### src/rtl/sdpath_pkg.sv
// -----------------------------------------------------------------------------
// sdpath_pkg
// Shared definitions for the sdpath_m single-cycle datapath:
//   - ALU operation encodings (alu_op_e)
//   - write-back source encodings (wb_sel_e)
//   - next-PC source encodings (npc_sel_e)
//   - link register index and the 16->32 sign-extension helper
// -----------------------------------------------------------------------------
package sdpath_pkg;

  typedef enum logic [2:0] {
    ALU_AND = 3'b000,
    ALU_OR  = 3'b001,
    ALU_ADD = 3'b010,
    ALU_XOR = 3'b011,
    ALU_NOR = 3'b100,
    ALU_SRL = 3'b101,
    ALU_SUB = 3'b110,
    ALU_SLT = 3'b111
  } alu_op_e;

  typedef enum logic [1:0] {
    WB_ALU = 2'b00,
    WB_MEM = 2'b01,
    WB_LUI = 2'b10,
    WB_PC4 = 2'b11
  } wb_sel_e;

  typedef enum logic [1:0] {
    NPC_SEQ = 2'b00,
    NPC_BEQ = 2'b01,
    NPC_J   = 2'b10,
    NPC_JR  = 2'b11
  } npc_sel_e;

  localparam logic [4:0] LINK_REG = 5'd31;

  // Sign-extend a 16-bit immediate to 32 bits.
  function automatic logic [31:0] sign_ext16(input logic [15:0] imm);
    return {{16{imm[15]}}, imm};
  endfunction

endpackage

### src/rtl/sdpath_regfile.sv
// -----------------------------------------------------------------------------
// sdpath_regfile
// 32 x 32-bit register file, two asynchronous read ports and one synchronous
// write port. Register 0 is hardwired to zero. Asynchronous active-low clear.
// Optional third read port when SDPATH_DEBUG_EN is defined.
// Ports:
//   clk      : clock, write on rising edge
//   rst_n    : asynchronous active-low clear of all registers
//   ra1_i    : read address 1     -> rd1_o
//   ra2_i    : read address 2     -> rd2_o
//   we_i     : write enable
//   wa_i     : write address
//   wd_i     : write data
//   ra3_i    : debug read address -> rd3_o (SDPATH_DEBUG_EN only)
// -----------------------------------------------------------------------------
module sdpath_regfile
  import sdpath_pkg::*;
(
  input  logic        clk,
  input  logic        rst_n,
  input  logic [4:0]  ra1_i,
  input  logic [4:0]  ra2_i,
  input  logic        we_i,
  input  logic [4:0]  wa_i,
  input  logic [31:0] wd_i,
  output logic [31:0] rd1_o,
  output logic [31:0] rd2_o
`ifdef SDPATH_DEBUG_EN
  ,
  input  logic [4:0]  ra3_i,
  output logic [31:0] rd3_o
`endif
);

  logic [31:0] regs_q [32];

  // Read with register 0 forced to zero regardless of storage contents.
  function automatic logic [31:0] rd_port(input logic [4:0] addr,
                                          input logic [31:0] val);
    if (addr == 5'd0) begin
      return 32'd0;
    end else begin
      return val;
    end
  endfunction

  // Register storage: async clear, write on clock edge, r0 writes dropped.
  always_ff @(posedge clk or negedge rst_n) begin
    if (!rst_n) begin
      for (int i = 0; i < 32; i++) begin
        regs_q[i] <= 32'd0;
      end
    end else if (we_i && (wa_i != 5'd0)) begin
      regs_q[wa_i] <= wd_i;
    end else begin
      regs_q[wa_i] <= regs_q[wa_i];
    end
  end

  assign rd1_o = rd_port(ra1_i, regs_q[ra1_i]);
  assign rd2_o = rd_port(ra2_i, regs_q[ra2_i]);
`ifdef SDPATH_DEBUG_EN
  assign rd3_o = rd_port(ra3_i, regs_q[ra3_i]);
`endif

endmodule

### src/rtl/sdpath_m.sv
// -----------------------------------------------------------------------------
// sdpath_m
// Single-cycle MIPS-style datapath: PC register, register file, ALU, sign
// extension and the write-back / ALU-operand / next-PC multiplexers.
// All outputs are combinational from the current PC, register file and inputs.
// Configuration macro: SDPATH_DEBUG_EN adds Debug_addr/Debug_data, a third
// asynchronous register-file read port.
// Ports:
//   clk          : clock
//   rst          : asynchronous active-low reset (PC <- RESET_PC, regs <- 0)
//   inst_field   : instruction[25:0] (rs, rt, rd, imm, target)
//   ALU_Control  : ALU operation select
//   ALUSrc_B     : 0 = rt data, 1 = sign-extended imm
//   RegDst       : write address 0 = rt, 1 = rd
//   RegWrite     : register write enable
//   Jal          : link write (address 31, data PC+4)
//   DatatoReg    : write-back source select
//   Branch       : next-PC source select
//   Data_in      : load data
//   Data_out     : rt read data (store data)
//   ALU_out      : ALU result
//   PC_out       : current PC
//   zero         : ALU_out == 0
//   overflow     : signed overflow of add/sub
// -----------------------------------------------------------------------------
module sdpath_m
  import sdpath_pkg::*;
#(
  parameter logic [31:0] RESET_PC = 32'h0000_0000
) (
  input  logic        clk,
  input  logic        rst,
  input  logic [25:0] inst_field,
  input  logic [2:0]  ALU_Control,
  input  logic        ALUSrc_B,
  input  logic        RegDst,
  input  logic        RegWrite,
  input  logic        Jal,
  input  logic [1:0]  DatatoReg,
  input  logic [1:0]  Branch,
  input  logic [31:0] Data_in,
  output logic [31:0] Data_out,
  output logic [31:0] ALU_out,
  output logic [31:0] PC_out,
  output logic        zero,
  output logic        overflow
`ifdef SDPATH_DEBUG_EN
  ,
  input  logic [4:0]  Debug_addr,
  output logic [31:0] Debug_data
`endif
);

  logic [31:0] pc_q;
  logic [31:0] pc_d;

  logic [4:0]  rs_s;
  logic [4:0]  rt_s;
  logic [4:0]  rd_s;
  logic [15:0] imm_s;
  logic [31:0] imm_ext_s;
  logic [31:0] pc_plus4_s;

  logic [31:0] rs_data_s;
  logic [31:0] rt_data_s;
  logic [31:0] alu_b_s;
  logic [31:0] add_s;
  logic [31:0] sub_s;
  logic [31:0] alu_res_s;
  logic        ovf_s;
  logic        zero_s;

  logic [4:0]  wa_s;
  logic [31:0] wd_s;

  assign rs_s       = inst_field[25:21];
  assign rt_s       = inst_field[20:16];
  assign rd_s       = inst_field[15:11];
  assign imm_s      = inst_field[15:0];
  assign imm_ext_s  = sign_ext16(imm_s);
  assign pc_plus4_s = pc_q + 32'd4;

  sdpath_regfile u_regfile (
    .clk   (clk),
    .rst_n (rst),
    .ra1_i (rs_s),
    .ra2_i (rt_s),
    .we_i  (RegWrite),
    .wa_i  (wa_s),
    .wd_i  (wd_s),
    .rd1_o (rs_data_s),
    .rd2_o (rt_data_s)
`ifdef SDPATH_DEBUG_EN
    ,
    .ra3_i (Debug_addr),
    .rd3_o (Debug_data)
`endif
  );

  assign alu_b_s = ALUSrc_B ? imm_ext_s : rt_data_s;
  assign add_s   = rs_data_s + alu_b_s;
  assign sub_s   = rs_data_s - alu_b_s;

  // ALU result and signed overflow (only add/sub can flag overflow).
  always_comb begin
    alu_res_s = 32'd0;
    ovf_s     = 1'b0;
    case (alu_op_e'(ALU_Control))
      ALU_AND: alu_res_s = rs_data_s & alu_b_s;
      ALU_OR:  alu_res_s = rs_data_s | alu_b_s;
      ALU_ADD: begin
        alu_res_s = add_s;
        // Same-sign operands producing a differently signed sum.
        ovf_s = (rs_data_s[31] == alu_b_s[31]) && (add_s[31] != rs_data_s[31]);
      end
      ALU_XOR: alu_res_s = rs_data_s ^ alu_b_s;
      ALU_NOR: alu_res_s = ~(rs_data_s | alu_b_s);
      ALU_SRL: alu_res_s = alu_b_s >> rs_data_s[4:0];
      ALU_SUB: begin
        alu_res_s = sub_s;
        // Opposite-sign operands where the difference flips sign relative to A.
        ovf_s = (rs_data_s[31] != alu_b_s[31]) && (sub_s[31] != rs_data_s[31]);
      end
      ALU_SLT: alu_res_s = {31'd0, ($signed(rs_data_s) < $signed(alu_b_s))};
      default: alu_res_s = 32'd0;
    endcase
  end

  assign zero_s = (alu_res_s == 32'd0);

  // Write-back address and data; Jal overrides both with the link values.
  always_comb begin
    wa_s = rt_s;
    wd_s = alu_res_s;
    if (Jal) begin
      wa_s = LINK_REG;
      wd_s = pc_plus4_s;
    end else begin
      wa_s = RegDst ? rd_s : rt_s;
      case (wb_sel_e'(DatatoReg))
        WB_ALU:  wd_s = alu_res_s;
        WB_MEM:  wd_s = Data_in;
        WB_LUI:  wd_s = {imm_s, 16'h0000};
        WB_PC4:  wd_s = pc_plus4_s;
        default: wd_s = alu_res_s;
      endcase
    end
  end

  // Next-PC selection: sequential, taken-on-zero branch, jump, register jump.
  always_comb begin
    pc_d = pc_plus4_s;
    case (npc_sel_e'(Branch))
      NPC_SEQ: pc_d = pc_plus4_s;
      NPC_BEQ: begin
        if (zero_s) begin
          pc_d = pc_plus4_s + {imm_ext_s[29:0], 2'b00};
        end else begin
          pc_d = pc_plus4_s;
        end
      end
      NPC_J:   pc_d = {pc_plus4_s[31:28], inst_field, 2'b00};
      NPC_JR:  pc_d = rs_data_s;
      default: pc_d = pc_plus4_s;
    endcase
  end

  // Program counter register.
  always_ff @(posedge clk or negedge rst) begin
    if (!rst) begin
      pc_q <= RESET_PC;
    end else begin
      pc_q <= pc_d;
    end
  end

  assign Data_out = rt_data_s;
  assign ALU_out  = alu_res_s;
  assign PC_out   = pc_q;
  assign zero     = zero_s;
  assign overflow = ovf_s;

endmodule

### config.mk
export PLATFORM = asap7
export DESIGN_NAME = sdpath_m
export DESIGN_NICKNAME = d
export VERILOG_FILES = /design/src/rtl/sdpath_pkg.sv /design/src/rtl/sdpath_regfile.sv /design/src/rtl/sdpath_m.sv
export SDC_FILE = /design/constraint.sdc
export NUM_CORES = 2
export LEC_CHECK = 0
export BUFFER_PORTS_ARGS = -buffer_cell BUFx2_ASAP7_75t_R
export CAP_MARGIN = 10
export CORE_MARGIN = 1
export CORE_UTILIZATION = 31
export CORNER = BC
export DETAILED_ROUTE_END_ITERATION = 7
export HOLD_SLACK_MARGIN = 5.0
export PLACE_DENSITY_LB_ADDON = 0.2
export SETUP_SLACK_MARGIN = 30.0
export SLEW_MARGIN = 20
export SYNTH_ARGS = -nofsm -noshare
export SYNTH_HDL_FRONTEND = slang
export SYNTH_SLANG_ARGS = --single-unit
### constraint.sdc
# times in ps, capacitances in fF
create_clock -name clk -period 875 [get_ports clk]
set_input_delay 43.75 -clock clk [delete_from_list [all_inputs] [get_ports clk]]
set_output_delay 43.75 -clock clk [all_outputs]
set_load 1 [all_outputs]
* After elaboration in Yosys (flattened, before gate mapping) *
Index checks and enable logic that the tools add are counted.

storage, ports and cells
  output and inout bits = 98
  flip-flop bits (word level) = 1,056
  bits of input ports = 71

cells by class
  magnitude comparators = 5
  add/sub/neg operators = 4
  equality and inequality tests = 17
  shifts and indexed selects = 1
  reductions and logical operators = 11
  multiplexer cells = 25
  bitwise logic cells = 7

operator list
  kind                                                       number
  bitwise mux 1024 bit                                       2
  2-to-1 mux 1024 bit                                        1
  binary-select mux 32 bit (select 5 bit)                    3
  2-to-1 mux 32 bit                                          12
  one-hot mux 32 bit (4 select lines)                        2
  one-hot mux 32 bit (8 select lines)                        1
  demux 32 bit (select 5 bit)                                1
  adder 32 bit                                               2
  adder 32 x 3 -> 32 bit (second input constant)             1
  bitwise AND 32 bit                                         1
  zero test 32 bit                                           1
  less-than comparator 32 bit                                1
  NOT 32 bit                                                 1
  OR 32 bit                                                  1
  >> shifter 32 x 5 -> 32 bit                                1
  subtractor 32 bit                                          1
  bitwise XOR 32 bit                                         1
  greater-or-equal comparator 6 bit (second input constant)  3
  NOT 5 -> 6 bit                                             3
  equality test 3 bit (second input constant)                4
  zero test 5 bit                                            2
  2-to-1 mux 5 bit                                           2
  equality test 2 bit (second input constant)                4
  equality test 3 x 2 -> 1 bit (second input constant)       2
  10 further kinds                                           17

* Longest topological paths before layout *
  depth in word-level cells = 13
  gate-level depth with buffers = 35
  depth with buffers taken out = 30

* Cells and area by module *
Synthesis repeated with hierarchy kept, for this count alone.

second synthesis, totals
  cells, all modules = 10,886
  area, all modules = 1,315.699 sq um

modules (own cells, without submodules)
  module          cells each  times used  area an instance (sq um)
  sdpath_regfile  8,680       1           1,078.439
  sdpath_m        2,206       1           237.260

* Worst setup path before layout *
No wires, ideal clock.

  path kind = input -> register
  from = input port inst_field[17]
  to = register pc_q[2], in the netlist PC_out[2]
  stages on the path = 34
  path buffers = 6
  library setup time = 14.9 ps
  path slack = 92.8 ps
  arrival = 767.4 ps
  path through = BUFx6f > BUFx12f > BUFx3 > BUFx2 > NAND2x1 > OA211x2 > AO21x1 > OA31x2 > OA211x2 > NOR2x1 > XNOR2x2 > BUFx2 > OR5x1 > AOI211x1 > NOR3x1 > OR3x1 > AO31x2 > MAJx2 > OA21x2 > FAx1 > INVx1 > AND3x1 > AO221x1 > AO31x2 > OA31x2 > OR2x2 > OR5x1 > OR4x1 > OR5x1 > OR5x1 > BUFx3 > OR4x1 > AOI21x1 > OA222x2

on the way
  word-level cells in the longest chain between the ends = 12
  elaborated cells on any way between the ends = 19
  classes of those cells = 2 x add/sub; 1 x order compare; 1 x shift; 8 x mux; 5 x bitwise; 2 x reduce/logical

RTL lines
  item                                                       line                  source
  start: declaration                                         sdpath_m.sv:33        input logic [25:0] inst_field,
  NOT 5 -> 6 bit (not written as such)                       sdpath_regfile.sv:61  assign rd2_o = rd_port(ra2_i, regs_q[ra2_i]);
  binary-select mux 32 bit (select 5 bit)                    sdpath_regfile.sv:61
  2-to-1 mux 32 bit (not written as such) (2 in a row)       sdpath_regfile.sv:61
  2-to-1 mux 32 bit *                                        sdpath_regfile.sv:40  if (addr == 5'd0) begin
  2-to-1 mux 32 bit *                                        sdpath_m.sv:100       assign alu_b_s = ALUSrc_B ? imm_ext_s : rt_data_s;
  branches (longest 2 deep; another with subtractor 32 bit)  n/a
  one-hot mux 32 bit (8 select lines) *                      sdpath_m.sv:108       case (alu_op_e'(ALU_Control))
  via ALU_out[0]                                             sdpath_m.sv:43        output logic [31:0] ALU_out,
  zero test 32 bit *                                         sdpath_m.sv:129       assign zero_s = (alu_res_s == 32'd0);
  2-to-1 mux 32 bit *                                        sdpath_m.sv:156       if (zero_s) begin
  one-hot mux 32 bit (4 select lines) *                      sdpath_m.sv:153       case (npc_sel_e'(Branch))
  via pc_d[2]                                                sdpath_m.sv:55        logic [31:0] pc_d;
  end signal: assignment                                     sdpath_m.sv:173       pc_q <= pc_d;
  end: declaration                                           sdpath_m.sv:54        logic [31:0] pc_q;

Mark *: on every way through the listed nets, which the timed path passes. The select of a mux whose other input is x is not followed.

* Worst setup path after layout *
  from = input port inst_field[17]
  to = output port zero

on the way
  word-level cells in the longest chain between the ends = 10
  elaborated cells on any way between the ends = 17
  classes of those cells = 2 x add/sub; 1 x order compare; 1 x shift; 6 x mux; 5 x bitwise; 2 x reduce/logical

RTL lines
  item                                                       line                  source
  NOT 5 -> 6 bit (not written as such)                       sdpath_regfile.sv:61
  binary-select mux 32 bit (select 5 bit)                    sdpath_regfile.sv:61
  2-to-1 mux 32 bit (not written as such) (2 in a row)       sdpath_regfile.sv:61
  2-to-1 mux 32 bit *                                        sdpath_regfile.sv:40
  2-to-1 mux 32 bit *                                        sdpath_m.sv:100
  branches (longest 2 deep; another with subtractor 32 bit)  n/a
  one-hot mux 32 bit (8 select lines) *                      sdpath_m.sv:108
  zero test 32 bit *                                         sdpath_m.sv:129
  end: declaration                                           sdpath_m.sv:45        output logic zero,

Mark *: on every way between the ends. The select of a mux whose other input is x is not followed.

==> results.json <==
{
  "yosysTopAreaCell": "DFFASRHQNx1",
  "io_pins": 169,
  "leakagePower_uw": 0.866,
  "layout_common_cells": "NAND2x1 (1,691), OA211x2 (1,372), AO21x1 (1,151), DFFASRHQNx1 (1,056), TIEHIx1 (1,056)",
  "wl_m3_mm": 28.7,
  "pwr-share-comb": 0.470,
  "setup_viol": 0,
  "ys_types": 50,
  "critPathLaunchType": "input pin",
  "vdd_drop_max_v": 0.00272,
  "rows": 245,
  "grt_usage": 0.150,
  "clk_pin_slew_ps": 15,
  "root_buffer": "BUFx16f",
  "final_util": 0.331,
  "min_path_type": "in2async",
  "crit_fanout": 50,
  "final_common_cell": "NAND2x1",
  "maxCapViolCount": 0,
  "clk_latency_ps": 93,
  "ys_ff_latch": 1056,
  "globalplace.congestion": 0.668,
  "tns_ps": 0,
  "min_period_over_period": 0.979,
  "antenna_left": 0,
  "tightest_slew_ps": 255,
  "grt_max_degree": 101,
  "cts_buffer_depth": 3,
  "routed_wl_mm": 61.4,
  "initialDrtViolationCount": 4117,
  "drv_slew": 0,
  "die_x_um": 68.3,
  "end_kind": "output pin",
  "wl_m2_mm": 20.4,
  "finalCriticalPeriod_ps": 856,
  "critPathRequiredTime_ps": 831,
  "synth_area_um2": 1360,
  "grt.overflow.total": 0,
  "fin_ws_ps": 18.6,
  "status": "finished, final reports clean",
  "cts-buffers-inserted": 61,
  "core_area_um2": 4380,
  "avgSynthCellArea_um2": 0.120,
  "postSynthCellCount": 11350,
  "sw_frac_of_total": 0.385,
  "cts_sinks": 1056,
  "area_delta_synth_final_pct": 6.52,
  "cts_tree": "built",
  "viasPerCell": 9.86,
  "seqPwrFrac": 0.326,
  "p_clk_frac": 0.204,
  "power.internal_uw": 5430,
  "ys_seq_area_frac": 0.294,
  "dp_slack_ps": 18.8,
  "async_reset_ff_frac": 1.00,
  "final_hold_viol_count": 0,
  "slowest_delay_ps": 47,
  "h-tree-depth": 2,
  "cp.arrival_ps": 813,
  "port-buffer-count": 168,
  "synthFlopType": "DFFASRHQNx1",
  "drc": 0,
  "p_per_area_nw_per_um2": 6080,
  "die_h_um": 68.3,
  "firstDrtPassIters": 7,
  "power_switching_uw": 3400,
  "skew_ps": 15.4,
  "routedWlPerCell_um": 4.78,
  "fmax_ghz": 1.17,
  "dieArea_um2": 4670,
  "grt_pass1_vias": 101178,
  "path_class": "in2out",
  "vias": 126594,
  "cpMaxStageDelayCell": "OA211x2",
  "final_layout_size_suffix_gt1_frac": 0.366,
  "post-dp-hpwl_mm": 41.8,
  "start_util": 0.311,
  "diodes": 0,
  "nets": 12135,
  "synth_top_area_frac": 0.294,
  "slew-limit-headroom": 0.203,
  "grt_pass1_wl_mm": 80.1,
  "synth.top_cells.by_area": "DFFASRHQNx1 (29%), OA211x2 (12%), NAND2x1 (11%), AO21x1 (7.4%), AND2x2 (6.3%)",
  "dr_wl_m4_mm": 9.87,
  "whs_ps": 21.4,
  "rsz0062_at_grt": "no",
  "yosysWarnings": 1
}
path summary, 6_finish.rpt:
path                                                           to                              start  depth (start not counted)  slack, ps
worst min register to register  u_regfile.regs_q[996]$_DFFE_PN0P_  u_regfile.regs_q[996]$_DFFE_PN0P_                          1         38
worst max-delay path                                         zero                     inst_field[17]                         30         19
max in group asynchronous       u_regfile.regs_q[936]$_DFFE_PN0P_                                rst                          8        620
worst min-delay path            u_regfile.regs_q[151]$_DFFE_PN0P_                                rst                          5         21
worst max register to register                PC_out[2]$_DFF_PN0_    u_regfile.regs_q[3]$_DFFE_PN0P_                         33         97
min in group clk                             PC_out[16]$_DFF_PN0_                     inst_field[14]                          4         23
worst max-delay path: cells and delay by family:
kind | cells | cell delay (ps)
XOR/XNOR | 1 | 23
AO/OA/AOI/OAI | 9 | 245
adder cells (fa/ha/maj) | 2 | 40
AND/OR/NAND/NOR | 11 | 257
buffers and inverters | 7 | 120
power groups by stage:
stage	registers, uW	clock network, uW	logic (uW)
global placement	2900	0	4000
finish	2870	1800	4150
global route	2900	1860	4260
floorplan	2810	0	3410
CTS	2870	1810	4060
detailed placement	2910	0	4030
through the flow:
step | instance area, um2 | total power, uW | cells
final | 1450 | 8830 | 12842
after global routing | 1450 | 9020 | 12842
after CTS | 1450 | 8740 | 12812
after detailed placement | 1410 | 6930 | 12652
after global placement | 1410 | 6900 | 12646
after floorplan | 1410 | 6220 | 12405
layer usage:
metal / global-route usage / up-vias / share of wire
M4: 0.0750 / 1247 / 0.16
M7: 0.00108 / - / 0.00086
M1: - / 40039 / -
M6: 0.00234 / 16 / 0.0021
M2: 0.324 / 72605 / 0.33
M5: 0.0335 / 51 / 0.037
M3: 0.298 / 12636 / 0.47
sequential cells by signal, summed over array words and instances (netlist names):
register and flops:
PC_out 32, u_regfile.regs_q 1024
Yosys cell counts, types with 6 or more instances:
cell type    number
XNOR2x2          83
AO211x2          17
OA33x2           23
AND4x1           71
NOR2x1          228
AO222x2          26
AO32x1           65
OAI21x1         140
OA222x2          59
OAI22x1          13
OA31x2           38
MAJx2            52
BUFx2          1021
BUFx4f           12
OR4x1            84
BUFx3            61
BUFx6f            8
NAND2x1        1695
XOR2x2           15
OA221x2           6
OA22x2           91
AO21x1         1152
XNOR2x1          17
AND2x2          987
OA211x2        1372
AO221x1          76
OR3x1           625
INVx1           956
AOI211x1         50
AND3x1          198
OA21x2          589
OR2x2           154
AND5x1            6
AO33x2           50
AO31x2           38
OR5x1            14
NOR3x1           30
AO22x1           25
AOI221x1          7
AOI22x1          24
DFFASRHQNx1    1056
AOI21x1          81
NAND3x1          19
logic make-up after synthesis:
| kind of cell | after synthesis | share of synthesized area |
|---|---|---|
| AO/OA/AOI/OAI | 3942 | 0.327 |
| XOR/XNOR | 115 | 0.0137 |
| adder cells (fa/ha/maj) | 57 | 0.00575 |
| buffers and inverters | 2065 | 0.0916 |
| flip-flops | 1056 | 0.294 |
| other | 1 | 0.0000321 |
| AND/OR/NAND/NOR | 4114 | 0.269 |
final cells by class:
cell class                 count  area, um2
tap                          737       21.5
inverter                     961       42.3
sequential                  1056        400
tie                         1056       46.2
timing repair buffer         694       69.7
timing repair inverter         1      0.102
fill                       20947       2930
clock buffer                  88       30.5
multi-input combinational   8228        839
clock inverter                21       2.64
repair_timing:
action,CTS,global route
pin swaps,5,26
endpoints found under the hold margin,67,0
gates cloned,0,6
hold buffers,34,0
setup buffers,17,13
endpoints found under the setup margin,1,1
resized for setup,4,42
(Power assumes the default switching activity.)
